The PDK used here is ASAP7 with modified .lib files: the timing, capacitance and power values were changed, while the .lef, .gds and wire RC files are unchanged. All results below are for the modified .lib, and differ from what the original PDK gives.

===== config.mk =====
export PLATFORM = asap7
export DESIGN_NAME = prio_enc8_ack
export DESIGN_NICKNAME = d
export VERILOG_FILES = /design/src/rtl/prio_enc8_ack_pkg.sv /design/src/rtl/prio_enc8_comb.sv /design/src/rtl/prio_enc8_ack.sv
export SDC_FILE = /design/constraint.sdc
export NUM_CORES = 1
export LEC_CHECK = 0
export ABC_CLOCK_PERIOD_IN_PS = 420
export BUFFER_PORTS_ARGS = -buffer_cell BUFx2_ASAP7_75t_R
export CORE_UTILIZATION = 45
export CORNER = TC
export DETAILED_ROUTE_END_ITERATION = 10
export GPL_ROUTABILITY_DRIVEN = 0
export PLACE_DENSITY = 0.75
export SETUP_SLACK_MARGIN = 40.0
export SYNTH_ARGS = -nofsm -noshare
export SYNTH_HDL_FRONTEND = slang
export SYNTH_SLANG_ARGS = --single-unit
export TC_NLDM_LIB_FILES = /design/modified/asap7sc7p5t_AO_RVT_TT_nldm_211120.lib /design/modified/asap7sc7p5t_INVBUF_RVT_TT_nldm_220122.lib /design/modified/asap7sc7p5t_OA_RVT_TT_nldm_211120.lib /design/modified/asap7sc7p5t_SIMPLE_RVT_TT_nldm_211120.lib /design/modified/asap7sc7p5t_SEQ_RVT_TT_nldm_220123.lib

===== constraint.sdc =====
# times in ps, capacitances in fF
create_clock -name clk -period 420 [get_ports clk]
set_input_delay 63 -clock clk [delete_from_list [all_inputs] [get_ports clk]]
set_output_delay 63 -clock clk [all_outputs]
set_load 1 [all_outputs]

===== src/rtl/prio_enc8_ack_pkg.sv =====
// Shared definitions for the 8-to-3 acknowledged priority encoder.
//   state_t  : presentation FSM state (IDLE, HOLD)
//   N_REQ    : number of request lines
//   IDX_W    : width of the encoded index
//   A_L_IDLE : A_L value when no code is presented
package prio_enc8_ack_pkg;

  typedef enum logic {
    IDLE = 1'b0,
    HOLD = 1'b1
  } state_t;

  localparam int N_REQ = 8;
  localparam int IDX_W = 3;

  localparam logic [IDX_W-1:0] A_L_IDLE = 3'b111;

endpackage


===== src/rtl/prio_enc8_comb.sv =====
// Combinational highest-set-bit finder.
//   req : request vector, active-high, bit N_REQ-1 has highest priority
//   idx : index of the highest set bit (0 when none set)
//   any : at least one bit of req is set
module prio_enc8_comb
  import prio_enc8_ack_pkg::*;
(
  input  logic [N_REQ-1:0] req,
  output logic [IDX_W-1:0] idx,
  output logic             any
);

  // Ascending scan: the last set bit seen is the highest one.
  always_comb begin
    idx = '0;
    any = |req;
    for (int i = 0; i < N_REQ; i++) begin
      if (req[i]) idx = IDX_W'(i);
    end
  end

endmodule


===== src/rtl/prio_enc8_ack.sv =====
// Registered 8-to-3 priority encoder with active-low requests and an
// acknowledge handshake. Request events are latched into a pending
// register; the highest pending line is presented and held until ACK.
//   clk     : system clock, rising edge
//   rst     : asynchronous reset, active-high
//   I_L     : request lines, active-low, asynchronous to clk
//   EI_L    : enable in, active-low
//   ACK     : consumer accepts the presented code
//   CLR_OVR : clears OVR
//   A_L     : presented index, active-low
//   GS_L    : group select, active-low, low while A_L is valid
//   EO_L    : enable out, active-low, low when enabled and idle/empty
//   OVR     : sticky overflow, a request hit an already pending line
//
// state | meaning
// IDLE  | nothing presented, waiting for a pending bit with EI_L low
// HOLD  | code on A_L held stable until ACK
module prio_enc8_ack
  import prio_enc8_ack_pkg::*;
#(
  parameter bit EDGE_MODE = 1'b1
) (
  input  logic             clk,
  input  logic             rst,
  input  logic [N_REQ-1:0] I_L,
  input  logic             EI_L,
  input  logic             ACK,
  input  logic             CLR_OVR,
  output logic [IDX_W-1:0] A_L,
  output logic             GS_L,
  output logic             EO_L,
  output logic             OVR
);

  logic [N_REQ-1:0] s1, s2;
  logic [N_REQ-1:0] pend, pend_next;
  logic [N_REQ-1:0] ev, set_vec, clr_vec;
  logic [IDX_W-1:0] top_idx;
  logic             top_any;
  logic             fire;
  logic             ovr_hit;
  state_t           state, state_next;

  prio_enc8_comb u_enc (
    .req (pend),
    .idx (top_idx),
    .any (top_any)
  );

  assign ev      = EDGE_MODE ? (s2 & ~s1) : ~s1;
  assign set_vec = ev & {N_REQ{~EI_L}};
  assign fire    = (state == HOLD) && ACK;

  // In HOLD, A_L carries the inverted index of the presented line.
  always_comb begin
    clr_vec = '0;
    if (fire) clr_vec[~A_L] = 1'b1;
  end

  // Set beats clear on the same bit.
  assign pend_next = (pend & ~clr_vec) | set_vec;

  // Level mode re-asserts the line every cycle, so the cycle that
  // consumes a bit must not count its own re-set as an overflow.
  assign ovr_hit = |(set_vec & pend & (EDGE_MODE ? {N_REQ{1'b1}} : ~clr_vec));

  always_comb begin
    state_next = state;
    case (state)
      IDLE:    if (top_any && !EI_L) state_next = HOLD;
      HOLD:    if (ACK) state_next = IDLE;
      default: state_next = IDLE;
    endcase
  end

  always_ff @(posedge clk or posedge rst) begin
    if (rst) begin
      s1    <= '1;
      s2    <= '1;
      pend  <= '0;
      state <= IDLE;
      A_L   <= A_L_IDLE;
      GS_L  <= 1'b1;
      EO_L  <= 1'b1;
      OVR   <= 1'b0;
    end else begin
      s1    <= I_L;
      s2    <= s1;
      pend  <= pend_next;
      state <= state_next;
      EO_L  <= ~(~EI_L && (pend_next == '0) && (state_next == IDLE));

      if (ovr_hit)      OVR <= 1'b1;
      else if (CLR_OVR) OVR <= 1'b0;

      case (state)
        IDLE: begin
          if (state_next == HOLD) begin
            A_L  <= ~top_idx;
            GS_L <= 1'b0;
          end
        end
        HOLD: begin
          if (ACK) begin
            A_L  <= A_L_IDLE;
            GS_L <= 1'b1;
          end
        end
        default: begin
          A_L  <= A_L_IDLE;
          GS_L <= 1'b1;
        end
      endcase
    end
  end

endmodule


===== asap7_excerpts/config.mk =====
# Excerpt of asap7/config.mk
# The design's config.mk overrides what is set with ?=.
export DONT_USE_CELLS          = *x1p*_ASAP7* *xp*_ASAP7*
export DONT_USE_CELLS          += SDF* ICG*
export IO_PLACER_H             ?= M4
export IO_PLACER_V             ?= M5
export PLACE_DENSITY ?= 0.60
export MIN_ROUTING_LAYER       ?= M2
export MIN_CLK_ROUTING_LAYER   ?= M4
export MAX_ROUTING_LAYER       ?= M7

===== asap7_excerpts/tech.lef =====
# Excerpt of asap7/lef/asap7_tech_1x_201209.lef
LAYER M2
  TYPE ROUTING ;
  DIRECTION HORIZONTAL ;
  WIDTH 0.018 ;
  PITCH 0.045 0.036 ;
END M2
LAYER M3
  TYPE ROUTING ;
  DIRECTION VERTICAL ;
  PITCH 0.036 ;
  WIDTH 0.018 ;
END M3
LAYER M4
  TYPE ROUTING ;
  DIRECTION HORIZONTAL ;
  PITCH 0.048 ;
  WIDTH 0.024 ;
END M4
LAYER M5
  TYPE ROUTING ;
  DIRECTION VERTICAL ;
  PITCH 0.048 ;
  WIDTH 0.024 ;
END M5
LAYER M6
  TYPE ROUTING ;
  DIRECTION HORIZONTAL ;
  PITCH 0.064 ;
  WIDTH 0.032 ;
END M6
LAYER M7
  TYPE ROUTING ;
  DIRECTION VERTICAL ;
  PITCH 0.064 ;
  WIDTH 0.032 ;
  TYPE ROUTING ;
  DIRECTION VERTICAL ;
END M7
# Excerpt of asap7/lef/asap7sc7p5t_28_R_1x_220121a.lef
SITE asap7sc7p5t
  CLASS CORE ;
  SIZE 0.054 BY 0.270 ;
END asap7sc7p5t

===== asap7_excerpts/setRC.tcl =====
# Excerpt of asap7/setRC.tcl
# Resistance in kohm and capacitance in fF, per um of wire. Final timing uses extracted values instead.
set_layer_rc -layer M2 -resistance 4.62311E-02 -capacitance 1.84542E-01
set_layer_rc -layer M3 -resistance 3.63251E-02 -capacitance 1.53955E-01
set_layer_rc -layer M4 -resistance 2.03083E-02 -capacitance 1.89434E-01
set_layer_rc -layer M5 -resistance 1.93005E-02 -capacitance 1.71593E-01
set_layer_rc -layer M6 -resistance 1.18619E-02 -capacitance 1.76146E-01
set_layer_rc -layer M7 -resistance 1.25311E-02 -capacitance 1.47030E-01
set_wire_rc -signal -resistance 3.23151E-02 -capacitance 1.73323E-01
set_wire_rc -clock -resistance 5.13971E-02 -capacitance 1.44549E-01

===== asap7_excerpts/modified/cells.lib =====
/* Modified .lib (not the original ASAP7 values) */
/* Excerpt of the modified library that the flow read. Cells: for some kinds of gate, the type with
   the most instances after synthesis (run 1). It also covers part of the worst setup path after
   synthesis (run 1). Some of that path's arcs have their delay table, with only the index points
   near the path's slews and loads. Of an arc's conditions, only those that set its delay on the
   path are kept. The other tables are samples, cut to their first index points. All files have the
   units and conditions of the first. Other cells, attributes and tables are omitted. */
/* /design/modified/asap7sc7p5t_AO_RVT_TT_nldm_211120.lib (modified) */
library (asap7sc7p5t_AO_RVT_TT_nldm_211120) {
  delay_model : table_lookup;
  capacitive_load_unit (1,ff);
  leakage_power_unit : "1pW";
  time_unit : "1ps";
  voltage_unit : "1V";
  nom_voltage : 0.7;
  lu_table_template (delay_template_7x7_x1) {
    variable_1 : input_net_transition;
    variable_2 : total_output_net_capacitance;
  }
  cell (AO21x1_ASAP7_75t_R) {
    area : 0.08748;
    leakage_power () {
      value : 114.053;
    }
    pin (Y) {
      direction : output;
      function : "(A1 * A2) + (B)";
    }
    pin (A1) {
      direction : input;
      capacitance : 0.505983;
      rise_capacitance : 0.505983;
      fall_capacitance : 0.498206;
    }
    pin (A2) {
      direction : input;
      capacitance : 0.518718;
      rise_capacitance : 0.518718;
      fall_capacitance : 0.518345;
    }
    pin (B) {
      direction : input;
      capacitance : 0.519371;
      rise_capacitance : 0.513704;
      fall_capacitance : 0.519371;
    }
  }
  cell (AO32x1_ASAP7_75t_R) {
    area : 0.11664;
    pin (Y) {
      direction : output;
      function : "(A1 * A2 * A3) + (B1 * B2)";
      timing () {
        related_pin : "B1";
        timing_sense : positive_unate;
        timing_type : combinational;
        when : "(A1 * A2 * !A3 * B2)";
        cell_fall (delay_template_7x7_x1) {
          index_1 ("5, 10, 20, 40");
          index_2 ("0.72, 1.44, 2.88");
          values ( \
            "21.1006, 23.6634, 27.9541", \
            "22.1599, 24.8061, 29.023", \
            "24.3473, 26.9254, 31.2177", \
            "29.2424, 31.8101, 36.0371" \
          );
        }
      }
    }
    pin (A1) {
      direction : input;
      capacitance : 0.457183;
      rise_capacitance : 0.453645;
      fall_capacitance : 0.457183;
    }
    pin (A2) {
      direction : input;
      capacitance : 0.379354;
      rise_capacitance : 0.379354;
      fall_capacitance : 0.375996;
    }
    pin (A3) {
      direction : input;
      capacitance : 0.423448;
      rise_capacitance : 0.423448;
      fall_capacitance : 0.419556;
    }
    pin (B1) {
      direction : input;
      capacitance : 0.403176;
      rise_capacitance : 0.403176;
      fall_capacitance : 0.403164;
    }
    pin (B2) {
      direction : input;
      capacitance : 0.365031;
      rise_capacitance : 0.365031;
      fall_capacitance : 0.359881;
    }
  }
}
/* /design/modified/asap7sc7p5t_INVBUF_RVT_TT_nldm_220122.lib (modified) */
library (asap7sc7p5t_INVBUF_RVT_TT_nldm_211120) {
  lu_table_template (delay_template_7x7_x1) {
    variable_1 : input_net_transition;
    variable_2 : total_output_net_capacitance;
  }
  power_lut_template (power_template_7x7_x1) {
    variable_1 : input_transition_time;
    variable_2 : total_output_net_capacitance;
  }
  cell (BUFx2_ASAP7_75t_R) {
    area : 0.0729;
    leakage_power () {
      value : 98.2267;
    }
    pin (Y) {
      direction : output;
      function : "A";
      timing () {
        related_pin : "A";
        timing_sense : positive_unate;
        timing_type : combinational;
        cell_fall (delay_template_7x7_x1) {
          index_1 ("5, 10, 20");
          index_2 ("1.44, 2.88");
          values ( \
            "13.6671, 15.9231", \
            "14.9142, 17.1863", \
            "17.6374, 19.8461" \
          );
        }
      }
    }
    pin (A) {
      direction : input;
      capacitance : 0.534279;
      rise_capacitance : 0.534279;
      fall_capacitance : 0.53423;
    }
  }
  cell (INVx1_ASAP7_75t_R) {
    area : 0.04374;
    leakage_power () {
      value : 26.091;
    }
    pin (Y) {
      direction : output;
      function : "!A";
      timing () {
        related_pin : "A";
        timing_sense : negative_unate;
        timing_type : combinational;
        cell_fall (delay_template_7x7_x1) {
          index_1 ("5, 10");
          index_2 ("1.44, 2.88");
          values ( \
            "4.70188, 7.32374", \
            "5.68938, 8.30861" \
          );
        }
      }
      internal_power () {
        related_pin : "A";
        rise_power (power_template_7x7_x1) {
          index_1 ("5, 10");
          index_2 ("0.72, 1.44");
          values ( \
            "0.159265, 0.163432", \
            "0.15227, 0.156202" \
          );
        }
      }
    }
    pin (A) {
      direction : input;
      capacitance : 0.51454;
      rise_capacitance : 0.51454;
      fall_capacitance : 0.514307;
    }
  }
}
/* /design/modified/asap7sc7p5t_OA_RVT_TT_nldm_211120.lib (modified) */
library (asap7sc7p5t_OA_RVT_TT_nldm_211120) {
  lu_table_template (delay_template_7x7_x1) {
    variable_1 : input_net_transition;
    variable_2 : total_output_net_capacitance;
  }
  power_lut_template (power_template_7x7_x1) {
    variable_1 : input_transition_time;
    variable_2 : total_output_net_capacitance;
  }
  cell (OA21x2_ASAP7_75t_R) {
    area : 0.10206;
    leakage_power () {
      value : 131.588;
    }
    pin (Y) {
      direction : output;
      function : "(A1 * B) + (A2 * B)";
      timing () {
        related_pin : "A1";
        timing_sense : positive_unate;
        timing_type : combinational;
        cell_rise (delay_template_7x7_x1) {
          index_1 ("5, 10");
          index_2 ("1.44, 2.88");
          values ( \
            "12.8313, 15.0747", \
            "13.7565, 15.9984" \
          );
        }
      }
      internal_power () {
        related_pin : "B";
        when : "(!A1 * A2)";
        rise_power (power_template_7x7_x1) {
          index_1 ("5, 10, 20");
          index_2 ("1.44, 2.88, 5.76");
          values ( \
            "0.252299, 0.264491, 0.276861", \
            "0.24692, 0.258745, 0.271431", \
            "0.240842, 0.246316, 0.260094" \
          );
        }
      }
    }
    pin (A1) {
      direction : input;
      capacitance : 0.532497;
      rise_capacitance : 0.525259;
      fall_capacitance : 0.532497;
    }
    pin (A2) {
      direction : input;
      capacitance : 0.561495;
      rise_capacitance : 0.560567;
      fall_capacitance : 0.561495;
    }
    pin (B) {
      direction : input;
      capacitance : 0.549748;
      rise_capacitance : 0.549748;
      fall_capacitance : 0.542507;
    }
  }
}
/* /design/modified/asap7sc7p5t_SIMPLE_RVT_TT_nldm_211120.lib (modified) */
library (asap7sc7p5t_SIMPLE_RVT_TT_nldm_211120) {
  lu_table_template (delay_template_7x7_x1) {
    variable_1 : input_net_transition;
    variable_2 : total_output_net_capacitance;
  }
  cell (AND4x1_ASAP7_75t_R) {
    area : 0.10206;
    leakage_power () {
      value : 71.8597;
    }
    pin (Y) {
      direction : output;
      function : "(A * B * C * D)";
      timing () {
        related_pin : "A";
        timing_sense : positive_unate;
        timing_type : combinational;
        cell_rise (delay_template_7x7_x1) {
          index_1 ("5, 10, 20");
          index_2 ("0.72, 1.44, 2.88");
          values ( \
            "15.3214, 17.7212, 21.7822", \
            "15.9781, 18.3984, 22.4295", \
            "17.4983, 19.8956, 23.9427" \
          );
        }
      }
    }
    pin (A) {
      direction : input;
      capacitance : 0.42218;
      rise_capacitance : 0.421359;
      fall_capacitance : 0.42218;
    }
    pin (B) {
      direction : input;
      capacitance : 0.39229;
      rise_capacitance : 0.39229;
      fall_capacitance : 0.38423;
    }
    pin (C) {
      direction : input;
      capacitance : 0.390006;
      rise_capacitance : 0.390006;
      fall_capacitance : 0.380624;
    }
    pin (D) {
      direction : input;
      capacitance : 0.403123;
      rise_capacitance : 0.403123;
      fall_capacitance : 0.393909;
    }
  }
  cell (NAND2x1_ASAP7_75t_R) {
    area : 0.08748;
    leakage_power () {
      value : 91.2355;
    }
    pin (Y) {
      direction : output;
      function : "(!A) + (!B)";
      timing () {
        related_pin : "A";
        timing_sense : negative_unate;
        timing_type : combinational;
        cell_rise (delay_template_7x7_x1) {
          index_1 ("5, 10");
          index_2 ("0.72, 1.44");
          values ( \
            "5.60363, 7.2043", \
            "6.52995, 8.18316" \
          );
        }
      }
    }
    pin (A) {
      direction : input;
      capacitance : 0.940674;
      rise_capacitance : 0.940674;
      fall_capacitance : 0.906272;
    }
    pin (B) {
      direction : input;
      capacitance : 0.940814;
      rise_capacitance : 0.939401;
      fall_capacitance : 0.940814;
    }
  }
  cell (NOR2x1_ASAP7_75t_R) {
    area : 0.08748;
    leakage_power () {
      value : 43.4933;
    }
    pin (Y) {
      direction : output;
      function : "(!A * !B)";
      timing () {
        related_pin : "A";
        timing_sense : negative_unate;
        timing_type : combinational;
        cell_rise (delay_template_7x7_x1) {
          index_1 ("5, 10");
          index_2 ("0.72, 1.44");
          values ( \
            "8.54645, 11.13", \
            "9.93105, 12.535" \
          );
        }
      }
    }
    pin (A) {
      direction : input;
      capacitance : 0.841142;
      rise_capacitance : 0.809544;
      fall_capacitance : 0.841142;
    }
    pin (B) {
      direction : input;
      capacitance : 0.854431;
      rise_capacitance : 0.854431;
      fall_capacitance : 0.852356;
    }
  }
  cell (OR4x1_ASAP7_75t_R) {
    area : 0.10206;
    leakage_power () {
      value : 54.1844;
    }
    pin (Y) {
      direction : output;
      function : "(A) + (B) + (C) + (D)";
      timing () {
        related_pin : "C";
        timing_sense : positive_unate;
        timing_type : combinational;
        cell_fall (delay_template_7x7_x1) {
          index_1 ("5, 10");
          index_2 ("0.72, 1.44");
          values ( \
            "26.9798, 30.0277", \
            "27.7666, 30.8196" \
          );
        }
      }
    }
    pin (A) {
      direction : input;
      capacitance : 0.620022;
      rise_capacitance : 0.620022;
      fall_capacitance : 0.616198;
    }
    pin (B) {
      direction : input;
      capacitance : 0.573929;
      rise_capacitance : 0.562717;
      fall_capacitance : 0.573929;
    }
    pin (C) {
      direction : input;
      capacitance : 0.569688;
      rise_capacitance : 0.55851;
      fall_capacitance : 0.569688;
    }
    pin (D) {
      direction : input;
      capacitance : 0.589921;
      rise_capacitance : 0.576984;
      fall_capacitance : 0.589921;
    }
  }
  cell (OR5x1_ASAP7_75t_R) {
    area : 0.11664;
    pin (Y) {
      direction : output;
      function : "(A) + (B) + (C) + (D) + (E)";
      timing () {
        related_pin : "E";
        timing_sense : positive_unate;
        timing_type : combinational;
        cell_fall (delay_template_7x7_x1) {
          index_1 ("5, 10");
          index_2 ("0.72, 1.44");
          values ( \
            "34.0711, 37.4894", \
            "34.8976, 38.2883" \
          );
        }
      }
    }
    pin (A) {
      direction : input;
      capacitance : 0.537327;
      rise_capacitance : 0.537327;
      fall_capacitance : 0.535909;
    }
    pin (B) {
      direction : input;
      capacitance : 0.488454;
      rise_capacitance : 0.476482;
      fall_capacitance : 0.488454;
    }
    pin (C) {
      direction : input;
      capacitance : 0.486726;
      rise_capacitance : 0.474412;
      fall_capacitance : 0.486726;
    }
    pin (D) {
      direction : input;
      capacitance : 0.487381;
      rise_capacitance : 0.475323;
      fall_capacitance : 0.487381;
    }
    pin (E) {
      direction : input;
      capacitance : 0.526182;
      rise_capacitance : 0.513249;
      fall_capacitance : 0.526182;
    }
  }
  cell (TIEHIx1_ASAP7_75t_R) {
    area : 0.04374;
    leakage_power () {
      value : 0.824223;
    }
    pin (H) {
      direction : output;
      function : "1";
    }
  }
}
/* /design/modified/asap7sc7p5t_SEQ_RVT_TT_nldm_220123.lib (modified) */
library (asap7sc7p5t_SEQ_RVT_TT_nldm_220123) {
  lu_table_template (delay_template_7x7) {
    variable_1 : input_net_transition;
    variable_2 : total_output_net_capacitance;
  }
  power_lut_template (passive_power_template_7x1) {
    variable_1 : input_transition_time;
  }
  cell (DFFASRHQNx1_ASAP7_75t_R) {
    area : 0.37908;
    leakage_power () {
      value : 271.242;
    }
    pin (QN) {
      direction : output;
      function : "IQN";
      timing () {
        related_pin : "CLK";
        timing_sense : non_unate;
        timing_type : rising_edge;
        cell_rise (delay_template_7x7) {
          index_1 ("5, 10, 20");
          index_2 ("0.72, 1.44");
          values ( \
            "30.7716, 33.8836", \
            "31.8064, 34.9174", \
            "33.8197, 36.941" \
          );
        }
      }
    }
    pin (CLK) {
      direction : input;
      capacitance : 0.361061;
      rise_capacitance : 0.361061;
      fall_capacitance : 0.359655;
      internal_power () {
        when : "(!D * !RESETN * !SETN * !QN)";
        rise_power (passive_power_template_7x1) {
          index_1 ("5, 10, 20");
          values ( \
            "0.3845, 0.380316, 0.373288" \
          );
        }
      }
    }
    pin (D) {
      direction : input;
      capacitance : 0.43811;
      rise_capacitance : 0.43811;
      fall_capacitance : 0.435829;
    }
    pin (RESETN) {
      direction : input;
      capacitance : 0.577036;
      rise_capacitance : 0.577036;
      fall_capacitance : 0.575113;
    }
    pin (SETN) {
      direction : input;
      capacitance : 0.841971;
      rise_capacitance : 0.840247;
      fall_capacitance : 0.841971;
    }
    ff (IQN,IQNN) {
      clear : "!SETN";
      clocked_on : "CLK";
      next_state : "!D";
      preset : "!RESETN";
    }
  }
}

# results with the modified .lib
== Word level (Yosys, flattened, before mapping) ==
Cells that the tools add are included.
Cells by class
  bitwise logic cells: 13
  $lt $le $gt $ge: 2
  multiplexer cells: 21
  eq/ne operators: 2
  reductions and logical operators: 11
Operators with widths (count)
  bitwise AND 8 bit: 4
  two-way mux 3 bit: 6
  NOT 8 bit: 2
  OR reduction 8 bit: 2
  zero test 8 bit: 1
  two-way mux 1 bit: 8
  two-way mux 8 bit: 1
  OR 8 bit: 1
  NOT 3 bit: 2
  case mux 3 bit (2 select lines): 1
  logical AND 1 bit: 5
  < comparator 3 x 4 -> 1 bit, second input constant: 1
  two-way mux 2 bit: 2
  inequality test 2 bit, second input constant: 2
  NOT 1 bit: 4
  case mux 1 bit (2 select lines): 2
  demux 1 bit (select 3 bit): 1
  >= comparator 3 x 1 -> 1 bit, second input constant: 1
  AND reduction 2 bit: 1
  nonzero test 2 bit: 1
  zero test 1 bit: 1
Word-level totals
  logic and storage cells: 57
  input port bits: 13
  output and inout bits: 6
  flip-flop bits (word level): 31

== Logic depth before layout (Yosys ltp) ==
Gate-level depths: netlist (run 1).
  word-level depth: 13
  depth in mapped cells: 6
  depth with buffers taken out: 5

== Modules after synthesis ==
A second synthesis (run 1) with hierarchy kept.
Second synthesis, totals
  cells, all modules: 131
  area total of the unflattened synthesis: 19.960 um^2
Modules (own cells, without submodules)
  prio_enc8_ack: times used 1, cells an instance 121, area each 19.056 um^2, seq. area each 11.751 um^2
  prio_enc8_comb: times used 1, cells an instance 10, area each 0.904 um^2, seq. area each 0.000 um^2

== Least setup slack after synthesis (run 1) ==
No wires, ideal clock.
  path type: input -> register
  start: input ACK
  end: register EO_L
  cell stages on the path: 6
  setup time: 5.3 ps
  path buffers: 1
  required time: 414.7 ps
  slack: 218.3 ps
  arrival: 196.4 ps
  cell sequence: INVx1 OR5x1 AO32x1 BUFx2 OR4x1 OR5x1
Between the ends
  longest elaborated chain between the ends: 9
  elaborated cells on any way between the ends: 12
  classes of those cells: mux (3); bitwise (5); reduce/logical (4)
RTL lines
  start: declaration: RTL line prio_enc8_ack.sv:27  | input logic ACK,
  logical AND 1 bit: RTL line prio_enc8_ack.sv:52  | assign fire = (state == HOLD) && ACK;
  two-way mux 8 bit: RTL line prio_enc8_ack.sv:57  | if (fire) clr_vec[~A_L] = 1'b1;
  NOT 8 bit: RTL line prio_enc8_ack.sv:61  | assign pend_next = (pend & ~clr_vec) | set_vec;
  bitwise AND 8 bit: RTL line prio_enc8_ack.sv:61
  OR 8 bit: RTL line prio_enc8_ack.sv:61
  named net pend_next[1]: RTL line prio_enc8_ack.sv:36  | logic [N_REQ-1:0] pend, pend_next;
  zero test 8 bit: RTL line prio_enc8_ack.sv:91  | EO_L <= ~(~EI_L && (pend_next == '0) && (state_next == IDLE));
  logical AND 1 bit (2 in a row): RTL line prio_enc8_ack.sv:91
  NOT 1 bit: RTL line prio_enc8_ack.sv:91
  end signal: assignment: RTL line prio_enc8_ack.sv:91
  end: declaration: RTL line prio_enc8_ack.sv:31  | output logic EO_L,
The timed path passes the listed nets, and every way through them passes these cells.
A chain may end at the register's enable or synchronous reset.

== Worst setup path after layout (run 1) ==
  start: register pend[7]
  end: register EO_L
Between the ends
  longest elaborated chain between the ends: 7
  elaborated cells on any way between the ends: 11
  classes of those cells: mux (2); bitwise (4); reduce/logical (5)
RTL lines
  start: declaration: RTL line prio_enc8_ack.sv:36
  start signal: assignment: RTL line prio_enc8_ack.sv:89  | pend <= pend_next;
  OR reduction 8 bit: RTL line prio_enc8_comb.sv:16  | any = |req;
  logical AND 1 bit: RTL line prio_enc8_ack.sv:70  | IDLE: if (top_any && !EI_L) state_next = HOLD;
  two-way mux 1 bit: RTL line prio_enc8_ack.sv:70
  case mux 1 bit (2 select lines): RTL line prio_enc8_ack.sv:69  | case (state)
  named net state_next: RTL line prio_enc8_ack.sv:42  | state_t state, state_next;
  NOT 1 bit: RTL line prio_enc8_ack.sv:91
  logical AND 1 bit: RTL line prio_enc8_ack.sv:91
  NOT 1 bit: RTL line prio_enc8_ack.sv:91
The timed path passes the listed nets, and every way through them passes these cells.

== Use of the excerpt's cells after synthesis (run 1) ==
Cells by type
  DFFASRHQNx1: count 31, area 11.751 um^2
  INVx1: count 28, area 1.225 um^2
  OA21x2: count 8, area 0.816 um^2
  OR4x1: count 8, area 0.816 um^2
  AO21x1: count 5, area 0.437 um^2
  BUFx2: count 5, area 0.364 um^2
  AO32x1: count 4, area 0.467 um^2
  AND4x1: count 3, area 0.306 um^2
  NAND2x1: count 3, area 0.262 um^2
  OR5x1: count 2, area 0.233 um^2
  NOR2x1: count 2, area 0.175 um^2
  TIEHIx1: count 1, area 0.044 um^2
  other types (12): count 22, area 2.406 um^2
  all cells: count 122, area 19.304 um^2

== Slew, load and delay along the worst setup path after synthesis (run 1) ==
No wires, ideal clock.
Start of the path
  path type: input -> register
  arrival at the input port: 63.0 ps
Arcs
  INVx1: arc A->Y, edges rise->fall, input slew 0.0 ps, output load 2.20 fF, cell delay 5.1 ps
  OR5x1: arc E->Y, edges fall->fall, input slew 8.9 ps, output load 0.40 fF, cell delay 33.2 ps
  AO32x1: arc B1->Y, edges fall->fall, input slew 10.3 ps, output load 0.53 fF, cell delay 21.6 ps
  BUFx2: arc A->Y, edges fall->fall, input slew 8.1 ps, output load 1.01 fF, cell delay 13.8 ps
  OR4x1: arc C->Y, edges fall->fall, input slew 6.1 ps, output load 0.53 fF, cell delay 26.3 ps
  OR5x1: arc E->Y, edges fall->fall, input slew 9.5 ps, output load 0.44 fF, cell delay 33.5 ps
At the end point
  arrival: 196.4 ps
  required time: 414.7 ps
  slack: 218.3 ps

# results with the modified .lib
==> results of run 1 <==
[power by group through the flow]
stage | clock [mW] | sequential [mW] | combinational (mW)
floorplan | 0 | 0.137 | 0.0409
global placement | 0 | 0.139 | 0.0483
detailed placement | 0 | 0.139 | 0.0487
CTS | 0.0569 | 0.136 | 0.0488
global route | 0.0594 | 0.137 | 0.0513
finish | 0.0560 | 0.136 | 0.0489
[final cells by class]
class	count	share of cell area, %
sequential	31	49.9
multi-input combinational	56	24.9
tie	31	5.76
tap	46	5.70
timing repair buffer	18	5.57
inverter	29	5.45
clock buffer	7	2.54
clock inverter	1	0.186
[routing by layer]
layer  vias to the layer above  track usage [%]  share of wire [%]
M1                         483                -                  -
M2                         718             13.5                 34
M3                          79             12.4                 51
M4                          14             3.49                 11
M5                           0             2.23                3.6
M6                           0                0                  0
M7                           -                0                  0
[path summary, 6_finish.rpt]
kind	startpoint	to	slack [ps]	cells past startpoint
max	pend[7]$_DFF_PP0_	EO_L$_DFF_PP1_	221	5
min	s1[7]$_DFF_PP1_	s2[7]$_DFF_PP1_	27	1
max reg2reg	pend[7]$_DFF_PP0_	EO_L$_DFF_PP1_	221	5
min reg2reg	s1[7]$_DFF_PP1_	s2[7]$_DFF_PP1_	27	1
max in group asynchronous	rst	A_L[0]$_DFFE_PP1P_	300	2
min in group asynchronous	rst	pend[2]$_DFF_PP0_	68	2
[sequential cells by signal (all words and copies together), names as in the netlist]
name / cells
OVR: 1
A_L: 3
state: 1
GS_L: 1
pend: 8
s2: 8
s1: 8
EO_L: 1
[Yosys cell counts, types with 2 or more instances]
cell type	n
DFFASRHQNx1	31
INVx1	28
OA21x2	8
OR4x1	8
OR3x1	6
AO21x1	5
BUFx2	5
AO32x1	4
AND4x1	3
NAND2x1	3
OAI21x1	3
AND5x1	2
AO221x1	2
AOI21x1	2
NOR2x1	2
OR5x1	2
[logic make-up (layout without fill, tap and decap cells)]
group           after synthesis  after routing  share of synthesized area [%]
other cells                   1             31                          0.227
simple gates                 28             28                           14.1
buf+inv                      34             55                           8.53
compound gates               28             28                           16.2
flops                        31             31                           60.9
[through the flow]
step | power (mW) | setup slack, ps | hold slack, ps | area [um^2]
final | 0.241 | 221 | 26.6 | 23.5
after global routing | 0.248 | 216 | 27.8 | 23.5
after CTS | 0.242 | 223 | 26.9 | 23.5
after detailed placement | 0.187 | 207 | 27.4 | 22.9
after global placement | 0.187 | 209 | 27.6 | 22.9
after floorplan | 0.178 | 218 | 26.7 | 20.6
==> impl_metrics.json, run 1 <==
{
  "initial_core_util_pct": 48.0,
  "layout.nets": 185,
  "rsz0062_at_grt": "false",
  "hold_viol": 0,
  "cap_violations": 0,
  "synth_top_area_share_pct": 60.9,
  "required_ps": 450,
  "cts_buffer_depth": 2,
  "clk_pin_slew_ps": 18,
  "n_antenna_cell": 0,
  "wl_per_cell_um": 1.52,
  "multi_input_area_um2": 5.86,
  "cts_hold_buf": 0,
  "cp_max_fo": 7,
  "drc_errors": 0,
  "syn_area_um2": 19.3,
  "layout.cells.non_filler": 219,
  "cts.sinks": 31,
  "cts_tree": "built",
  "wl_m2_um": 113,
  "p_int_mw": 0.187,
  "dp_hpwl_um": 255,
  "yosys-top-cells-area": "DFFASRHQNx1 (61%), INVx1 (6.3%), OA21x2 (4.2%), OR4x1 (4.2%), OR3x1 (2.7%)",
  "yosys_warnings": 1,
  "post-route-period-util_pct": 47.4,
  "die-width_um": 8.55,
  "nFillCells": 206,
  "sw_frac_of_total_pct": 22.4,
  "drive_gt1_share_pct": 22.0,
  "antenna_left": 0,
  "numPortBuffers": 18,
  "run_status": "completed",
  "postSynthCellCount": 122,
  "grt_usage_pct": 6.40,
  "slew_viol_final": 0,
  "ioPinCount": 19,
  "crit_chain": "AND4x1, AOI211x1, AO21x2, OR4x1, OR5x1",
  "clockRootBuffer": "BUFx2",
  "grt_pass1_vias": 1219,
  "p_seq_share_pct": 56.5,
  "grt_overflow": 0,
  "tightest_slew_ps": 150,
  "ys_ff_latch": 31,
  "postCtsSetupBuffers": 0,
  "utilization_pct": 58.5,
  "grt_max_degree": 32,
  "cts_resized": 0,
  "setup-tns-final_ps": 0,
  "finClkSkew_ps": 2.60,
  "rows": 23,
  "ys_seq_area_share_pct": 60.9,
  "worstSetupPathType": "flip-flop to flip-flop",
  "m3_length_um": 168,
  "pwr-share-clk_pct": 23.2,
  "first_pass_iters": 2,
  "combPwrFrac_pct": 20.3,
  "cellLeakagePower_nw": 10.9,
  "die_y_um": 8.55,
  "grt_pass1_wl_um": 567,
  "htreeDepth": 2,
  "synth.distinct_cells": 24,
  "max_slew_margin_pct": 53.2,
  "cellPowerDensity_nw_per_um2": 10200,
  "slowest_stage": "DFFASRHQNx1",
  "fmax_ghz": 5.03,
  "clock_latency_ps": 35,
  "switching_power_mw": 0.0540,
  "final_cell_mix": "DFFASRHQNx1 (31), TIEHIx1 (31), INVx1 (29), BUFx2 (23)",
  "slowest_delay_ps": 45,
  "synthArstFlopShare_pct": 100,
  "ff_latch_area_um2": 11.8,
  "numCtsBuffers": 5,
  "area_growth_pct": 22.0,
  "finalCriticalPeriod_ps": 199,
  "endpoint_kind": "flip-flop",
  "cp_num_buf_inv": 0,
  "dieArea_um2": 73.1,
  "avgSynthCellArea_um2": 0.158,
  "dr_wl_m4_um": 36,
  "yosysTopAreaCell": "DFFASRHQNx1",
  "setup_violations": 0,
  "routed_wl_um": 332,
  "critical_path.top_delay_family": "simple AND/OR/NAND/NOR gates",
  "coreArea_um2": 40.2,
  "viasPerCell": 5.91,
  "dp_cells": 211,
  "ir_drop_mv": 2.77,
  "num_vias": 1294,
  "crit_path_start_kind": "flip-flop",
  "synthFlopType": "DFFASRHQNx1",
  "crit_arrival_ps": 229,
  "drtIter0Drc": 25,
  "hold_path_class": "flip-flop to flip-flop"
}
Note: power is estimated with default switching activity, not from simulation.
==> run 2, diff against run 1 <==
Settings changed: ABC_AREA set to 1, ABC_CLOCK_PERIOD_IN_PS 420 to 180, PLACE_DENSITY 0.75 to 0.77.
Clock period 420 ps to 180 ps, I/O delays scaled along.
# results with the modified .lib
==> run 2 against run 1 <==
  * Clock skew rose by 0.68 ps
  * First-iteration DRC count fell by 52%
  * Via count rose by 2.0%
  * Worst hold slack got worse by 23 ps
  * Clock power rose to 3.1 times the previous value
  * Combinational power rose to 3.4 times the previous value
  * Die area rose by 9.9%
  * Global-route usage fell by 0.72 points
  * Routed wire length fell by 3.0%
  * Sequential cell count did not move
  * Setup slack got worse by 180 ps
  * Critical path type is now flip-flop to primary output
  * Critical endpoint is now A_L[2]
==> impl_metrics.json, run 2 <==
{
  "cp_num_buf_inv": 2,
  "synth_comb_area_leader": "simple AND/OR/NAND/NOR gates",
  "num_vias": 1320,
  "coreArea_um2": 46.7,
  "cap_violations": 0,
  "synthAdderAreaFrac_pct": 0,
  "yosys_warnings": 1,
  "slew_viol_final": 0,
  "ys_seq_area_share_pct": 53.8,
  "reg_top3": "pend x8, s1 x8, s2 x8",
  "utilization_pct": 58.7,
  "hold_viol": 0,
  "post-route-period-util_pct": 74.5,
  "postPlaceCellArea_um2": 25.9,
  "crit_chain": "INVx2, BUFx2",
  "max_slew_margin_pct": 79.8,
  "cp_max_fo": 4,
  "clock_latency_ps": 36,
  "hold_depth": 2,
  "synth_compound_area_share_pct": 8.95,
  "final_cell_area_um2": 27.4,
  "rsz0062_at_grt": "false",
  "antenna_left": 0,
  "endpoint_kind": "primary output",
  "setup_violations": 0,
  "avgSynthCellArea_um2": 0.149,
  "dp_hpwl_um": 263,
  "grt_pass1_wl_um": 546,
  "die-width_um": 8.96,
  "timing.rr.end": "EO_L$_DFF_PP1_",
  "design_power_total_mw": 0.680,
  "numCtsBuffers": 5,
  "cellPowerDensity_nw_per_um2": 24900,
  "m4_usage_pct": 2.94,
  "run_status": "completed",
  "layout.nets": 222,
  "synth.distinct_cells": 21,
  "final_cell_mix": "INVx1 (34), DFFASRHQNx1 (31), TIEHIx1 (31), BUFx2 (31), NAND2x1 (19)",
  "cts.sinks": 31,
  "slowest_delay_ps": 47,
  "synth_top_area_share_pct": 53.8,
  "grt_max_degree": 20,
  "clockRootBuffer": "BUFx2",
  "r2r_setup_slack_ps": 51,
  "r2r_start": "pend[5]$_DFF_PP0_",
  "dieArea_um2": 80.4,
  "hold_start": "I_L[3]",
  "ir_drop_mv": 4.04,
  "crit_start": "A_L[2]$_DFFE_PP1P_",
  "routed_wl_um": 322,
  "syn_area_um2": 21.8,
  "place_worst_setup_slack_ps": 45.1,
  "area_growth_pct": 25.4,
  "ioPinCount": 19,
  "cts_tree": "built",
  "n_antenna_cell": 0,
  "fmax_ghz": 7.46,
  "crit_path_start_kind": "flip-flop",
  "first_pass_iters": 2,
  "htreeDepth": 2,
  "required_ps": 153,
  "crit_end": "A_L[2]",
  "postCtsSetupBuffers": 0,
  "tightest_slew_ps": 64.8,
  "synth.most_common_cell": "INVx1",
  "layout.cells.non_filler": 260,
  "initial_core_util_pct": 46.8,
  "grt.busiest_layer": "M3",
  "critical_path.top_delay_family": "flip-flops",
  "synthXorXnorAreaFrac_pct": 0,
  "synth-simple-area-share_pct": 27.7,
  "finalCriticalPeriod_ps": 134,
  "wl_per_cell_um": 1.24,
  "setup-tns-final_ps": 0,
  "cts_buffer_depth": 2,
  "numPortBuffers": 18,
  "use_m2_pct": 11.0,
  "path_depth": 2,
  "hold_path_class": "input pin to flip-flop",
  "rows": 25,
  "clk_pin_slew_ps": 21,
  "dp_cells": 244,
  "worstSetupPathType": "flip-flop to primary output",
  "finClkSkew_ps": 3.28,
  "slowest_stage": "DFFASRHQNx1",
  "drtIter0Drc": 12,
  "synthFlopType": "DFFASRHQNx1",
  "grt_usage_pct": 5.68,
  "grt_pass1_vias": 1375,
  "ff2ff_path_depth": 8,
  "layout_setup_ws_ps": 45.9,
  "yosysTopAreaCell": "DFFASRHQNx1",
  "grt_util_m3_pct": 11.2,
  "grt_overflow": 0,
  "synthTopCellsByCount": "INVx1 (34), DFFASRHQNx1 (31), NAND2x1 (19)",
  "final_common_cell": "INVx1",
  "drive_gt1_share_pct": 27.1,
  "drc_errors": 0,
  "crit_arrival_ps": 107,
  "postSynthCellCount": 146,
  "ys_ff_latch": 31,
  "cellLeakagePower_nw": 13.5,
  "synthArstFlopShare_pct": 100,
  "viasPerCell": 5.08,
  "hold_ws_ps": 3.83,
  "die_y_um": 8.96,
  "yosys-top-cells-area": "DFFASRHQNx1 (54%), NAND2x1 (7.6%), INVx1 (6.8%), OAI21x1 (5.9%), NAND3x1 (4.4%)"
}
-- run 2: cell types whose count changed after synthesis, sizes merged, moves of 3 or more --
cell | previous run | this run
OR4 | 8 | 5
NAND2 | 3 | 23
AO21 | 6 | 3
INV | 29 | 41
NOR2 | 2 | 6
NAND3 | 0 | 7
BUF | 5 | 1
OAI21 | 3 | 11
OA21 | 8 | 0
AO32 | 4 | 0
-- run 2: what timing repair did --
item,in CTS,in global routing
hold endpoints to repair,8,0
hold buffers,8,0
setup endpoints to repair,0,0
resized for setup,0,0
-- run 2: cell families after synthesis --
family                 count (synthesis)
other                                  1
buffers and inverters                 42
AND/OR/NAND/NOR                       55
AO/OA/AOI/OAI                         17
flip-flops                            31
-- run 2: routing by layer --
metal	wire [um]	part of all wire (%)
M2	116	36
M3	162	50
M4	29	9.0
M5	13	4.0
M6	0	0
M7	0	0
-- run 2: worst register-to-register path, stage delays in order (launching register included) --
cell         delay (ps)
DFFASRHQNx1          47
NAND2x1              11
INVx1                 6
NAND2x1              10
OAI21x1              12
NAND2x1              11
NOR2x2                9
AND2x4               11
NAND2x2               5
-- run 2: power breakdown --
group	internal (mW)	switching [mW]
sequential	0.309	0.0304
clock	0.110	0.0646
combinational	0.0812	0.0852
total	0.500	0.180
-- run 2: cell type report --
cell class                 count  area (um^2)
clock inverter                 1       0.0729
clock buffer                   7        0.802
timing repair buffer          27         2.04
inverter                      41         1.90
fill                         256         19.3
tie                           31         1.36
multi-input combinational     72         7.99
sequential                    31         11.8
tap                           50         1.46
-- run 2: worst min-delay path by stage --
stage | endpoint | slack [ps]
5_1_grt | s1[3]$_DFF_PP1_ | 2
4_1_cts | s1[3]$_DFF_PP1_ | 3
2_1_floorplan | s1[0]$_DFF_PP1_ | 21
6_report | s1[3]$_DFF_PP1_ | 4
3_5_place_dp | s2[5]$_DFF_PP1_ | 28
3_3_place_gp | s2[5]$_DFF_PP1_ | 28
